File: src/rtl/nf10_axis_stream_monitor_if.sv
// AXI4-Stream bus bundle observed by nf10_axis_stream_monitor.
// The master drives the payload; the monitor (slave) returns tready.
interface nf10_axis_stream_monitor_if #(
    parameter int DATA_WIDTH  = 256,
    parameter int TUSER_WIDTH = 128
);
    logic [DATA_WIDTH-1:0]   tdata;
    logic [DATA_WIDTH/8-1:0] tstrb;
    logic [TUSER_WIDTH-1:0]  tuser;
    logic                    tvalid;
    logic                    tready;
    logic                    tlast;

    modport master (output tdata, tstrb, tuser, tvalid, tlast, input tready);
    modport slave  (input tdata, tstrb, tuser, tvalid, tlast, output tready);
endinterface

File: src/rtl/nf10_axis_stream_monitor.sv
// AXI4-Stream sink that generates tready, gathers traffic statistics and flags protocol errors.
// Optional macro NF10_AXIS_MONITOR_TUSER_LEN_CHECK_EN adds the tuser[15:0] length check (err_flags[5]).
module nf10_axis_stream_monitor #(
    parameter int C_S_AXIS_DATA_WIDTH  = 256,
    parameter int C_S_AXIS_TUSER_WIDTH = 128,
    parameter int C_READY_MODE         = 0,
    parameter int C_STALL_PERIOD       = 8,
    parameter int C_CNT_WIDTH          = 32,
    parameter int C_MAX_PKT_BYTES      = 16383
) (
    input  logic                   aclk,
    input  logic                   reset,
    nf10_axis_stream_monitor_if.slave s_axis,
    input  logic                   clear,
    output logic [C_CNT_WIDTH-1:0] pkt_count,
    output logic [C_CNT_WIDTH-1:0] byte_count,
    output logic [C_CNT_WIDTH-1:0] err_count,
    output logic [7:0]             err_flags,
    output logic                   in_packet
);
    localparam int STRB_W = C_S_AXIS_DATA_WIDTH / 8;
    localparam int POP_W  = $clog2(STRB_W + 1);
    localparam int ACC_W  = 32;
    localparam int SC_W   = $clog2(C_STALL_PERIOD);
    localparam int BEAT_W = C_S_AXIS_DATA_WIDTH + STRB_W + C_S_AXIS_TUSER_WIDTH + 1;

    function automatic logic [POP_W-1:0] popcount(input logic [STRB_W-1:0] v);
        logic [POP_W-1:0] n;
        n = '0;
        for (int i = 0; i < STRB_W; i++) n = n + POP_W'(v[i]);
        return n;
    endfunction

    logic              run;
    logic [SC_W-1:0]   stall_cnt;
    logic [15:0]       lfsr;
    logic              ready_gen;
    logic              tready_int;
    logic              accept;
    logic [STRB_W-1:0] strb;
    logic [POP_W-1:0]  beat_bytes;
    logic [ACC_W-1:0]  pkt_acc;
    logic [ACC_W:0]    acc_wide;
    logic [ACC_W-1:0]  acc_next;
    logic              oversize_seen;
    logic [BEAT_W-1:0] beat_now;
    logic [BEAT_W-1:0] prev_beat;
    logic              prev_valid;
    logic              prev_accept;
    logic              strb_shape_bad;
    logic              len_err;
    logic [7:0]        events;
    logic [C_CNT_WIDTH:0]   byte_wide;
    logic [C_CNT_WIDTH-1:0] byte_next;

    // run stays low for the first cycle after reset, holding tready low and masking the checks.
    always_ff @(posedge aclk) begin
        if (reset) begin
            run       <= 1'b0;
            stall_cnt <= '0;
            lfsr      <= 16'hACE1;
        end else begin
            run       <= 1'b1;
            stall_cnt <= (stall_cnt == SC_W'(C_STALL_PERIOD - 1)) ? '0 : stall_cnt + SC_W'(1);
            lfsr      <= {lfsr[14:0], lfsr[15] ^ lfsr[13] ^ lfsr[12] ^ lfsr[10]};
        end
    end

    always_comb begin
        ready_gen = 1'b1;
        if (C_READY_MODE == 1)
            ready_gen = (stall_cnt != '0);
        else if (C_READY_MODE == 2)
            ready_gen = lfsr[0] | lfsr[1];
    end

    assign tready_int    = run & ready_gen;
    assign s_axis.tready = tready_int;
    assign accept        = s_axis.tvalid & tready_int;

    assign strb           = s_axis.tstrb;
    assign beat_bytes     = popcount(strb);
    assign strb_shape_bad = ((strb & (strb + STRB_W'(1))) != '0);
    assign beat_now       = {s_axis.tdata, s_axis.tstrb, s_axis.tuser, s_axis.tlast};

    assign acc_wide = {1'b0, pkt_acc} + {{(ACC_W + 1 - POP_W){1'b0}}, beat_bytes};
    assign acc_next = acc_wide[ACC_W] ? '1 : acc_wide[ACC_W-1:0];

`ifdef NF10_AXIS_MONITOR_TUSER_LEN_CHECK_EN
    logic [15:0] len_cap;
    logic [15:0] first_len;

    always_ff @(posedge aclk) begin
        if (reset)
            len_cap <= '0;
        else if (accept && !in_packet)
            len_cap <= s_axis.tuser[15:0];
    end

    // A single-beat packet has no captured length yet, so use the live tuser.
    assign first_len = in_packet ? len_cap : s_axis.tuser[15:0];
    assign len_err   = accept & s_axis.tlast & ({16'b0, first_len} != acc_next);
`else
    assign len_err = 1'b0;
`endif

    always_comb begin
        events    = '0;
        events[0] = run & prev_valid & ~prev_accept & ~s_axis.tvalid;
        events[1] = run & s_axis.tvalid & prev_valid & ~prev_accept & (beat_now != prev_beat);
        events[2] = accept & (strb != '0) & strb_shape_bad;
        events[3] = accept & (strb == '0);
        events[4] = accept & ~oversize_seen & (acc_next > ACC_W'(C_MAX_PKT_BYTES));
        events[5] = len_err;
    end

    always_ff @(posedge aclk) begin
        if (reset) begin
            prev_valid  <= 1'b0;
            prev_accept <= 1'b0;
            prev_beat   <= '0;
        end else begin
            prev_valid  <= s_axis.tvalid;
            prev_accept <= accept;
            prev_beat   <= beat_now;
        end
    end

    always_ff @(posedge aclk) begin
        if (reset) begin
            pkt_acc       <= '0;
            in_packet     <= 1'b0;
            oversize_seen <= 1'b0;
        end else if (accept) begin
            if (s_axis.tlast) begin
                pkt_acc       <= '0;
                in_packet     <= 1'b0;
                oversize_seen <= 1'b0;
            end else begin
                pkt_acc   <= acc_next;
                in_packet <= 1'b1;
                if (events[4])
                    oversize_seen <= 1'b1;
            end
        end
    end

    assign byte_wide = {1'b0, byte_count} + {{(C_CNT_WIDTH + 1 - POP_W){1'b0}}, beat_bytes};
    assign byte_next = byte_wide[C_CNT_WIDTH] ? '1 : byte_wide[C_CNT_WIDTH-1:0];

    // clear wins over any beat or error in the same cycle.
    always_ff @(posedge aclk) begin
        if (reset || clear) begin
            pkt_count  <= '0;
            byte_count <= '0;
            err_count  <= '0;
            err_flags  <= '0;
        end else begin
            if (accept) begin
                byte_count <= byte_next;
                if (s_axis.tlast && pkt_count != '1)
                    pkt_count <= pkt_count + C_CNT_WIDTH'(1);
            end
            if ((events != '0) && err_count != '1)
                err_count <= err_count + C_CNT_WIDTH'(1);
            err_flags <= err_flags | events;
        end
    end
endmodule
File: src/flat_wrapper.sv
// flat-port wrapper written by rule: the top's interface ports become plain ports
module nf10_axis_stream_monitor_flat 
#(
    parameter int C_S_AXIS_DATA_WIDTH  = 256,
    parameter int C_S_AXIS_TUSER_WIDTH = 128,
    parameter int C_READY_MODE         = 0,
    parameter int C_STALL_PERIOD       = 8,
    parameter int C_CNT_WIDTH          = 32,
    parameter int C_MAX_PKT_BYTES      = 16383
)
  (aclk, reset, clear, pkt_count, byte_count, err_count, err_flags, in_packet, s_axis_tdata, s_axis_tstrb, s_axis_tuser, s_axis_tvalid, s_axis_tlast, s_axis_tready);
  nf10_axis_stream_monitor_if s_axis_i ();
  input  logic aclk;
  input  logic reset;
  input  logic clear;
  output logic [C_CNT_WIDTH-1:0] pkt_count;
  output logic [C_CNT_WIDTH-1:0] byte_count;
  output logic [C_CNT_WIDTH-1:0] err_count;
  output logic [7:0] err_flags;
  output logic in_packet;
  input wire logic [$bits(s_axis_i.tdata)-1:0] s_axis_tdata;
  input wire logic [$bits(s_axis_i.tstrb)-1:0] s_axis_tstrb;
  input wire logic [$bits(s_axis_i.tuser)-1:0] s_axis_tuser;
  input wire logic [$bits(s_axis_i.tvalid)-1:0] s_axis_tvalid;
  input wire logic [$bits(s_axis_i.tlast)-1:0] s_axis_tlast;
  output wire logic [$bits(s_axis_i.tready)-1:0] s_axis_tready;
  assign s_axis_i.tdata = s_axis_tdata;
  assign s_axis_i.tstrb = s_axis_tstrb;
  assign s_axis_i.tuser = s_axis_tuser;
  assign s_axis_i.tvalid = s_axis_tvalid;
  assign s_axis_i.tlast = s_axis_tlast;
  assign s_axis_tready = s_axis_i.tready;
  nf10_axis_stream_monitor #(.C_S_AXIS_DATA_WIDTH(C_S_AXIS_DATA_WIDTH), .C_S_AXIS_TUSER_WIDTH(C_S_AXIS_TUSER_WIDTH), .C_READY_MODE(C_READY_MODE), .C_STALL_PERIOD(C_STALL_PERIOD), .C_CNT_WIDTH(C_CNT_WIDTH), .C_MAX_PKT_BYTES(C_MAX_PKT_BYTES)) u_core (.aclk(aclk), .reset(reset), .s_axis(s_axis_i), .clear(clear), .pkt_count(pkt_count), .byte_count(byte_count), .err_count(err_count), .err_flags(err_flags), .in_packet(in_packet));
endmodule
File: config.mk
export PLATFORM = asap7
export DESIGN_NAME = nf10_axis_stream_monitor_flat
export DESIGN_NICKNAME = d
export VERILOG_FILES = /design/src/rtl/nf10_axis_stream_monitor_if.sv /design/src/rtl/nf10_axis_stream_monitor.sv /design/src/flat_wrapper.sv
export SDC_FILE = /design/constraint.sdc
export NUM_CORES = 1
export LEC_CHECK = 0
export ABC_AREA = 1
export BUFFER_PORTS_ARGS = -buffer_cell BUFx2_ASAP7_75t_R
export CAP_MARGIN = 20
export CELL_PAD_IN_SITES_DETAIL_PLACEMENT = 2
export CELL_PAD_IN_SITES_GLOBAL_PLACEMENT = 2
export CORE_MARGIN = 1
export CORE_UTILIZATION = 38
export CORNER = WC
export DETAILED_ROUTE_END_ITERATION = 16
export GPL_TIMING_DRIVEN = 0
export HOLD_SLACK_MARGIN = 12.0
export PLACE_DENSITY = 0.85
export SYNTH_ARGS = -nofsm -noshare
export SYNTH_HDL_FRONTEND = slang
export SYNTH_SLANG_ARGS = --single-unit
File: constraint.sdc
# times in ps, capacitances in fF
create_clock -name aclk -period 1870 [get_ports aclk]
set_input_delay 93.5 -clock aclk [delete_from_list [all_inputs] [get_ports aclk]]
set_output_delay 93.5 -clock aclk [all_outputs]
set_load 3 [all_outputs]
==> qor.yml, run 1 <==
power_and_ir_drop:
  cellPowerDensity_nw_per_um2: 1560
  ir_worst_vdd_mv: 1.08
  leakage_nw: 6150
min_path:
  hp-start: "s_axis_tstrb[28]"
  min_to: "u_core.prev_beat[157]$_SDFF_PP0_"
  whs_path_depth: 3
  hold_class: "in2reg"
timing:
  finalClockSkew_ps: 17.2
  setup_ws_ps: 49.3
  layout_min_cycle_time_ps: 1821
  maxSlewViolCount: 0
  final-hold-violation-count: 0
  setup_viol: 0
  worst_pin_slew_ps: 270
  max_slew_margin_pct: 15.7
  layout_worst_path_cycle_share_pct: 97.4
  max_freq_ghz: 0.549
  finalSetupTns_ps: 0
routing:
  drc: 0
  drt_iter0_drc: 351
  vias: 29800
  antenna_left: 0
  wl_m2_mm: 4.50
  routed_wl_mm: 13.6
  vias_per_cell: 6.74
  routed-wl-m3_mm: 7.39
  dr.pass1.iters: 5
  wire_per_inst_um: 3.06
  route.m4.wl_um: 905
worst_setup_path:
  r2r_end: "u_core.err_count[15]$_SDFFE_PP0P_"
  critPathBufInv: 11
  r2r_start: "u_core.pkt_acc[0]$_SDFFE_PP0P_"
  crit_start: "s_axis_tstrb[26]"
  cp_top_family: "adder cells"
  slowest_stage: "FAx1"
  required_ps: 1975
  cp_common_cell: "FAx1"
  startpoint_type: "input port"
  crit_arrival_ps: 1925
  critPathKind: "in2reg"
  crit_path_max_incr_delay_ps: 126
  reg2regPathDepth: 19
  crit_fanout: 10
  r2r_slack_ps: 927
  critPathCaptureType: "flop"
layout:
  layout.nets: 4554
  multi_input_area_um2: 211
  fin_area_um2: 511
  final_cell_count_no_fill: 4424
  insertedDiodeCount: 0
  area_delta_synth_final_pct: 30.4
  fill_cells: 6739
  drive_above_1_share_pct: 59.8
  regArea_um2: 162
placed_design:
  portBuffers: 522
  dp_hpwl_mm: 7.62
  post-place-ws_ps: -161
  place_area_um2: 439
  gp_congestion: 0.560
  dp_cells: 3583
synth:
  syn_area_um2: 392
  ys_seq_area_share_pct: 41.3
  ys_ff_latch: 555
  syn_area_per_cell_um2: 0.142
  synthCells: 2763
  yosysWarnings: 1
  ys_types: 40
run_status:
  status: "complete, no violations"
cts:
  root_buffer: "BUFx8"
  clkSlewWorstSetupHoldPaths_ps: 22
  cts_buffers: 35
  insertion_delay_ps: 144
  clock-sinks: 555
  cts_buffer_depth: 3
  cts_tree: "done"
  htree_levels: 2
floorplanning:
  die_y_um: 34.1
  pin_count: 527
  core_um2: 1020
  dieArea_um2: 1160
  start_util_pct: 38.4
  die_width_um: 34.1
  num_rows: 118
flow_run:
  maxCapViolations: 0
global_routing:
  overflow: 0
  grt_max_degree: 24
  grt_usage_pct: 13.5
  first_global_vias: 31000
  grt_first_pass_wirelength_mm: 19.2
-- kinds of logic after synthesis --
logic type,count (synthesis),synth area share [%]
AOI/OAI and AO/OA,293,8.17
xor gates and xnor gates,443,18.1
adders and majority gates,35,1.75
buffers and inverters,361,4.86
DFF,555,41.3
other,1,0.0112
and+or+nand+nor,1075,25.8
-- cells in the mapped netlist, drive strengths merged --
library cell  count  area share [%]
AND3             68             1.5
OR3              15            0.33
OR5               4            0.12
OAI22             4            0.15
AND5             74             2.2
FA               31             1.6
OAI21            45             1.3
AND2            450              10
AO32              1           0.030
NOR2            241             5.6
OR2              12            0.27
NAND2           108             2.4
DFFHQN          555              41
OA21             68             1.8
BUF              93             1.8
AOI221            3            0.16
AOI22             2           0.074
AND4             55             1.4
OA211             6            0.18
MAJ               4            0.13
XOR2            297              12
INV             268             3.0
AO22             11            0.37
AO221             2           0.074
NOR3             11            0.48
XNOR2           146             6.0
TIELO             1           0.011
AOI21            85             2.5
AO21             65             1.4
NAND3            31             1.3
AO31              1           0.059
OR4               6            0.16
-- how the worst max path moves through the flow --
| stage | endpoint | slack [ps] | cells after the start |
|---|---|---|---|
| global route | u_core.err_count[7]$_SDFFE_PP0P_ | -35 | 34 |
| global placement | u_core.err_count[24]$_SDFFE_PP0P_ | -145 | 32 |
| floorplan | u_core.err_count[28]$_SDFFE_PP0P_ | 130 | 31 |
| CTS | u_core.err_count[29]$_SDFFE_PP0P_ | 55 | 32 |
| detailed placement | u_core.err_count[28]$_SDFFE_PP0P_ | -161 | 32 |
| finish | u_core.err_count[15]$_SDFFE_PP0P_ | 49 | 34 |
-- cell usage in the layout, fill, tap and decap left out, drive strengths merged, types with 4 or more instances in the layout --
cell type and instances:
OA21 68, NAND2 108, AOI21 85, NOR2 241, DFFHQN 555, AND4 55
INV 281, MAJ 4, OR2 12, AO22 11, OAI21 45, AND3 68
OR5 4, XOR2 297, AO21 65, AND2 450, OAI22 4, NAND3 31
BUF 1441, OR4 6, FA 31, AND5 74, XNOR2 146, OA211 6
NOR3 11, OR3 15
-- registers in the layout (all words and copies together), names as in the netlist, 5 cells and up --
signal             count
u_core.prev_beat     417
u_core.byte_count     32
u_core.err_count      32
u_core.pkt_acc        32
u_core.pkt_count      32
u_core.err_flags       5
-- layout make-up --
| cell class | count | share of cell area [%] |
|---|---|---|
| multi-input combinational | 1846 | 41.3 |
| sequential | 555 | 31.6 |
| timing repair buffer | 1300 | 18.5 |
| clock inverter | 15 | 0.373 |
| clock buffer | 48 | 2.69 |
| tie | 3 | 0.0257 |
| buffer | 93 | 1.40 |
| tap | 296 | 1.69 |
| inverter | 268 | 2.32 |
-- worst reg2reg max path, stage by stage, from the launching register on --
cell and delay (ps):
DFFHQNx1 91, INVx1 26, NAND2x1 21, FAx1 51
FAx1 67, FAx1 46, BUFx2 59, OAI21x1 32
AOI21x1 60, NAND3x1 42, NOR2x1 62, AOI21x1 51
NAND2x1 36, NOR3x1 30, NAND3x1 37, OAI21x1 29
AOI21x1 37, BUFx2 76, NAND2x1 32, AOI21x1 23
-- where the power goes --
| part | switching, mW | internal [mW] |
|---|---|---|
| Clock | 0.109 | 0.126 |
| Sequential | 0.00681 | 0.286 |
| Combinational | 0.126 | 0.135 |
| Total | 0.242 | 0.547 |
-- layer usage --
| metal | GRT usage [%] | share of wire (%) | vias up |
|---|---|---|---|
| M7 | 0 | 0 | - |
| M6 | 0 | 0 | 0 |
| M5 | 4.50 | 5.6 | 0 |
| M4 | 3.48 | 6.7 | 466 |
| M3 | 31.9 | 55 | 1342 |
| M2 | 25.3 | 33 | 16600 |
| M1 | - | - | 11400 |
-- timing repair --
action,in CTS,in global routing
resized for setup,0,0
hold endpoints to repair,406,31
pin swaps,2,2
setup buffers,4,4
setup endpoints to repair,22,28
hold buffers,732,38
-- metrics by stage --
stage	util, %	hold slack, ps	power [mW]
2_1_floorplan	-	76.2	0.483
3_5_place_dp	43.0	80.1	0.521
5_1_grt	50.0	10.4	0.818
6_report	50.0	18.2	0.795
3_3_place_gp	43.0	77.9	0.518
4_1_cts	49.7	-15.9	0.781
Power figures use the tool's default switching activity.
==> run 2: changes to the inputs <==
==> constraint.sdc (replaced) <==
# times in ps, capacitances in fF
create_clock -name aclk -period 1870 [get_ports aclk]
set_input_delay 467.5 -clock aclk [delete_from_list [all_inputs] [get_ports aclk]]
set_output_delay 467.5 -clock aclk [all_outputs]
set_load 3 [all_outputs]
==> qor.yml, run 2 (synthesis gave the netlist of run 1 again) <==
global_routing:
  first_global_vias: 25600  # -17%
  grt_first_pass_wirelength_mm: 14.2  # -26%
  grt_max_degree: 23  # -4.2%
  grt_usage_pct: 9.82  # -3.7 points
  overflow: 0  # unchanged
layout:
  largest-register: "u_core.prev_beat"
  area_delta_synth_final_pct: 19.0
  multi_input_area_um2: 214  # +1.1%
  fin_area_um2: 467  # -8.8%
  fill_cells: 6205  # -7.9%
  layout.nets: 3866  # -15%
  regArea_um2: 162  # unchanged
  drive_above_1_share_pct: 53.2  # -6.6 points
  largest_reg_flops: 417  # unchanged
  fin_util_pct: 45.7  # -4.4 points
  insertedDiodeCount: 0  # unchanged
  final_cell_mix: "BUFx2, DFFHQNx1, AND2x2"
  final_common_cell: "BUFx2"
timing:
  max_freq_ghz: 0.512  # -6.8%
  layout_worst_path_cycle_share_pct: 104  # +7.1 points
  worst_pin_slew_ps: 260  # -10.0 ps
  setup_ws_ps: -83.9  # -133 ps
  layout_min_cycle_time_ps: 1954  # +133 ps
  setup_viol: 33  # +33
  max_slew_margin_pct: 18.8  # +3.1 points
  hold_ws_ps: 78.5  # +60.3 ps
  final-hold-violation-count: 0  # unchanged
  rsz0062_at_grt: "true"
  maxSlewViolCount: 0  # unchanged
  finalClockSkew_ps: 13.0  # -4.26 ps
routing:
  routed_wl_mm: 9.62  # -29%
  route.m4.wl_um: 917  # +1.3%
  drt_iter0_drc: 331  # -5.7%
  vias_per_cell: 6.68  # -0.91%
  routed-wl-m3_mm: 4.49  # -39%
  dr.pass1.iters: 4  # -1
  drc: 0  # unchanged
  antenna_left: 0  # unchanged
  wire_per_inst_um: 2.57  # -16%
  vias: 25000  # -16%
  wl_m2_mm: 3.43  # -24%
floorplanning:
  pin_count: 527  # unchanged
  core_um2: 1020  # unchanged
  start_util_pct: 38.4  # unchanged
  num_rows: 118  # unchanged
  die_width_um: 34.1  # unchanged
  dieArea_um2: 1160  # unchanged
  die_y_um: 34.1  # unchanged
min_path:
  hold_class: "reg2reg"
  min_to: "u_core.err_flags[2]$_SDFF_PP0_"
  hp-start: "u_core.err_flags[2]$_SDFF_PP0_"
  whs_path_depth: 1  # -2
worst_setup_path:
  critPathBufInv: 13  # +2
  critPathKind: "in2reg"
  cp_common_cell: "FAx1"
  cp_top_family: "adder cells"
  slowest_stage: "FAx1"
  crit_arrival_ps: 2062  # +136 ps
  r2r_slack_ps: 1006  # +78 ps
  r2r_end: "u_core.err_count[25]$_SDFFE_PP0P_"
  reg2regPathDepth: 20  # +1
  required_ps: 1978  # +3 ps
  crit_fanout: 7  # -3
  crit_path_max_incr_delay_ps: 108  # -19 ps
  startpoint_type: "input port"
  r2r_start: "u_core.err_count[0]$_SDFFE_PP0P_"
  critPathCaptureType: "flop"
power_and_ir_drop:
  power.internal_uw: 541  # -1.2%
  leakage_nw: 5700  # -7.3%
  p_sw_uw: 223  # -7.8%
  cellPowerDensity_nw_per_um2: 1650  # +6.1%
  p_seq_share_pct: 38.2  # +1.1 points
  fin_total_pwr_uw: 770  # -3.3%
  p_clk_share_pct: 28.5  # -1.2 points
  pwr-share-comb_pct: 33.2  # about the same
  swShare_pct: 29.0  # -1.4 points
  ir_worst_vdd_mv: 1.26  # +16%
placed_design:
  dp_hpwl_mm: 7.78  # +2.2%
  gp_congestion: 0.558  # -0.34%
  post-place-ws_ps: -461  # -300 ps
  place_area_um2: 440  # +0.19%
  portBuffers: 522  # unchanged
cts:
  clock-sinks: 555  # unchanged
  htree_levels: 2  # unchanged
  cts_buffers: 36  # +2.9%
  clkSlewWorstSetupHoldPaths_ps: 23  # about the same
  cts_tree: "done"
  root_buffer: "BUFx8"
  insertion_delay_ps: 136  # -8 ps
  cts_buffer_depth: 3  # unchanged
run_status:
  status: "complete, but fails checks"
  failed_checks: "negative setup slack"
flow_run:
  maxCapViolations: 0  # unchanged
[run 2: cell types whose count changed in the layout (fill, tap and decap cells not counted), moves of 5 or more]
cell / before / now
INVx1: 257 / 241
INVx2: 11 / 16
BUFx6f: 3 / 16
BUFx4f: 2 / 7
BUFx3: 6 / 33
NOR2x2: 13 / 18
NOR2x1: 228 / 223
BUFx12f: 0 / 11
NAND2x2: 2 / 23
BUFx2: 1385 / 648
NAND2x1: 106 / 85
[run 2: worst max path at each step]
stage                               start  depth (start not counted)                                end  slack, ps
after floorplan           s_axis_tstrb[1]                         32  u_core.err_count[28]$_SDFFE_PP0P_       -209
after global placement    s_axis_tstrb[8]                         33  u_core.err_count[29]$_SDFFE_PP0P_       -449
after detailed placement  s_axis_tstrb[8]                         33  u_core.err_count[27]$_SDFFE_PP0P_       -461
after CTS                 s_axis_tstrb[0]                         36  u_core.err_count[16]$_SDFFE_PP0P_       -105
after global routing      s_axis_tstrb[6]                         36  u_core.err_count[24]$_SDFFE_PP0P_       -159
final                     s_axis_tstrb[6]                         36  u_core.err_count[24]$_SDFFE_PP0P_        -84
[run 2: power groups by stage]
stage / Sequential, mW / Combinational [mW] / Clock (mW)
finish: 0.294 / 0.256 / 0.220
global route: 0.294 / 0.269 / 0.232
CTS: 0.294 / 0.242 / 0.223
detailed placement: 0.302 / 0.218 / 0
global placement: 0.302 / 0.215 / 0
floorplan: 0.302 / 0.181 / 0
[run 2: final cells by class]
cell class,instances,share of cell area [%]
well taps,296,1.85
tie cells,3,0.0281
clock buffers,55,2.88
inverters,268,2.63
plain buffers,93,1.75
repair buffers,611,10.1
multi-input cells,1846,45.8
clock inverters,8,0.278
flip-flops and latches,555,34.7
[run 2: repair_timing]
action | in CTS | in global routing
setup buffers | 48 | 37
gates cloned | 5 | 0
hold buffers | 0 | 0
resized for setup | 77 | 47
endpoints found under the setup margin | 95 | 84
pin swaps | 58 | 74
[run 2: stage by stage]
stage               setup TNS (ps)  cells
floorplan                    -7670   2765
global placement            -27191   3583
detailed placement          -28282   3583
CTS                          -3188   3699
global route                 -5865   3735
finish                       -2549   3735
[run 2: routing by layer]
layer / track usage [%] / vias up / share of wire [%]
M7: 0 / - / 0
M6: 0 / 0 / 0
M5: 4.54 / 8 / 8.0
M4: 4.19 / 417 / 9.5
M3: 19.8 / 1018 / 47
M2: 19.6 / 13500 / 36
M1: - / 9998 / -
==> run 3: changes to the inputs <==
CAP_MARGIN = default   (was 20)
CORE_UTILIZATION = 39   (was 38)
CTS_BUF_LIST = BUFx4_ASAP7_75t_R   (was default)
PLACE_DENSITY = 0.87   (was 0.85)
==> qor.yml, run 3 (synthesis gave the netlist of run 1 again) <==
cts:
  postCtsHoldBufs: 0  # unchanged
  insertion_delay_ps: 172  # +37 ps
  htree_levels: 3  # +1
  clock-sinks: 555  # unchanged
  cts_buffer_depth: 3  # unchanged
  root_buffer: "BUFx4"
  cts_tree: "done"
  cts_buffers: 102  # +180%
  clkSlewWorstSetupHoldPaths_ps: 24  # +2 ps
worst_setup_path:
  required_ps: 2006  # +28 ps
  cp_common_cell: "FAx1"
  crit_fanout: 7  # unchanged
  crit_arrival_ps: 2056  # -6 ps
  critPathCaptureType: "flop"
  critPathKind: "in2reg"
  cp_top_family: "adder cells"
  slowest_stage: "FAx1"
  critPathBufInv: 14  # +1
  crit_path_max_incr_delay_ps: 108  # about the same
  startpoint_type: "input port"
routing:
  vias: 25800  # +3.5%
  drc: 0  # unchanged
  wire_per_inst_um: 2.60  # +1.0%
  vias_per_cell: 6.72  # +0.53%
  dr.pass1.iters: 4  # unchanged
  routed_wl_mm: 10.0  # +4.0%
  drt_iter0_drc: 295  # -11%
  antenna_left: 0  # unchanged
layout:
  final_common_cell: "BUFx2"
  drive_above_1_share_pct: 54.4  # +1.3 points
  largest_reg_flops: 417  # unchanged
  insertedDiodeCount: 0  # unchanged
  area_delta_synth_final_pct: 19.3
  largest-register: "u_core.prev_beat"
  fin_util_pct: 46.8  # +1.1 points
  final_cell_mix: "BUFx2, DFFHQNx1, AND2x2"
  fin_area_um2: 468  # +0.26%
  layout.nets: 3941  # +1.9%
global_routing:
  grt_max_degree: 14  # -39%
  overflow: 0  # unchanged
  grt_usage_pct: 10.5  # +0.64 points
  grt_first_pass_wirelength_mm: 14.9  # +4.8%
  first_global_vias: 26600  # +3.8%
placed_design:
  place_area_um2: 440  # about the same
  post-place-ws_ps: -467  # -5.77 ps
  dp_hpwl_mm: 7.71  # -0.98%
  portBuffers: 522  # unchanged
  gp_congestion: 0.571  # +2.4%
flow_run:
  maxCapViolations: 0  # unchanged
timing:
  setup_ws_ps: -49.6  # +34.4 ps
  worst_pin_slew_ps: 266  # +6.04 ps
  final-hold-violation-count: 0  # unchanged
  max_slew_margin_pct: 16.9  # -1.9 points
  layout_min_cycle_time_ps: 1920  # -34.4 ps
  rsz0062_at_grt: "true"
  setup_viol: 32  # -3.0%
  max_freq_ghz: 0.521  # +1.8%
  layout_worst_path_cycle_share_pct: 103  # -1.8 points
  maxSlewViolCount: 0  # unchanged
  finalClockSkew_ps: 17.3  # +4.36 ps
power_and_ir_drop:
  fin_total_pwr_uw: 765  # -0.55%
  cellPowerDensity_nw_per_um2: 1640  # -0.81%
  ir_worst_vdd_mv: 1.14  # -9.3%
  leakage_nw: 5640  # -1.1%
floorplanning:
  dieArea_um2: 1140  # -2.4%
  pin_count: 527  # unchanged
  start_util_pct: 39.2  # +0.86 points
  die_width_um: 33.7  # -1.2%
  core_um2: 1000  # -2.2%
  num_rows: 117  # -0.85%
  die_y_um: 33.7  # -1.2%
min_path:
  hold_class: "reg2reg"
run_status:
  failed_checks: "negative setup slack"
  status: "complete, but fails checks"
## run 3: final timing paths
path	startpoint	end	slack, ps	cells past startpoint
hold / removal	u_core.err_count[31]$_SDFFE_PP0P_	u_core.err_count[31]$_SDFFE_PP0P_	79	1
setup / recovery	s_axis_tstrb[0]	u_core.err_count[30]$_SDFFE_PP0P_	-50	36
setup reg to reg	u_core.err_count[0]$_SDFFE_PP0P_	u_core.err_count[17]$_SDFFE_PP0P_	1005	20
hold reg to reg	u_core.err_count[31]$_SDFFE_PP0P_	u_core.err_count[31]$_SDFFE_PP0P_	79	1
## run 3: per-stage QoR
| stage | hold slack [ps] | TNS (ps) | instances |
|---|---|---|---|
| floorplan | 76.2 | -7670 | 2765 |
| global placement | 78.2 | -28357 | 3580 |
| detailed placement | 79.1 | -28930 | 3580 |
| CTS | 79.4 | -1921 | 3803 |
| global route | 83.0 | -3811 | 3846 |
| finish | 78.9 | -1420 | 3846 |
## run 3: worst reg2reg max path, stage by stage, from the launching register on
cell and delay [ps]:
DFFHQNx1 99, NOR2x1 42, NAND2x1 38, NOR2x1 39
NAND2x1 35, NOR2x1 35, NAND2x1 28, NOR2x1 28
AND3x1 59, NAND2x1 42, OR5x1 88, NOR2x1 40
INVx1 39, NOR2x1 33, AND2x2 42, INVx1 18
OAI21x1 20, BUFx6f 43, BUFx6f 36, NAND2x1 18
AOI21x1 18
## run 3: layer usage
| layer | wire [µm] | GRT usage (%) |
|---|---|---|
| M6 | 0 | 0 |
| M4 | 985 | 4.83 |
| M3 | 4690 | 20.8 |
| M7 | 0 | 0 |
| M2 | 3520 | 20.6 |
| M5 | 803 | 5.24 |
## run 3: power breakdown
group          total [mW]  switching [mW]  internal (mW)
clock network       0.213           0.103          0.110
registers           0.293         0.00586          0.286
logic               0.259           0.118          0.136
total               0.765           0.227          0.532
## run 3: area by class of cell
class | count | area (µm²)
buffer | 93 | 8.11
clock buffer | 145 | 14.8
clock inverter | 23 | 1.37
fill | 6219 | 532
inverter | 268 | 12.3
multi-input combinational | 1846 | 213
sequential | 555 | 162
tap | 293 | 8.54
tie | 3 | 0.131
timing repair buffer | 620 | 47.5
## run 3: repair_timing
action / in CTS / in global routing
setup buffers: 49 / 44
pin swaps: 48 / 50
resized for setup: 63 / 56
cloned: 6 / 0
endpoints found under the setup margin: 90 / 49
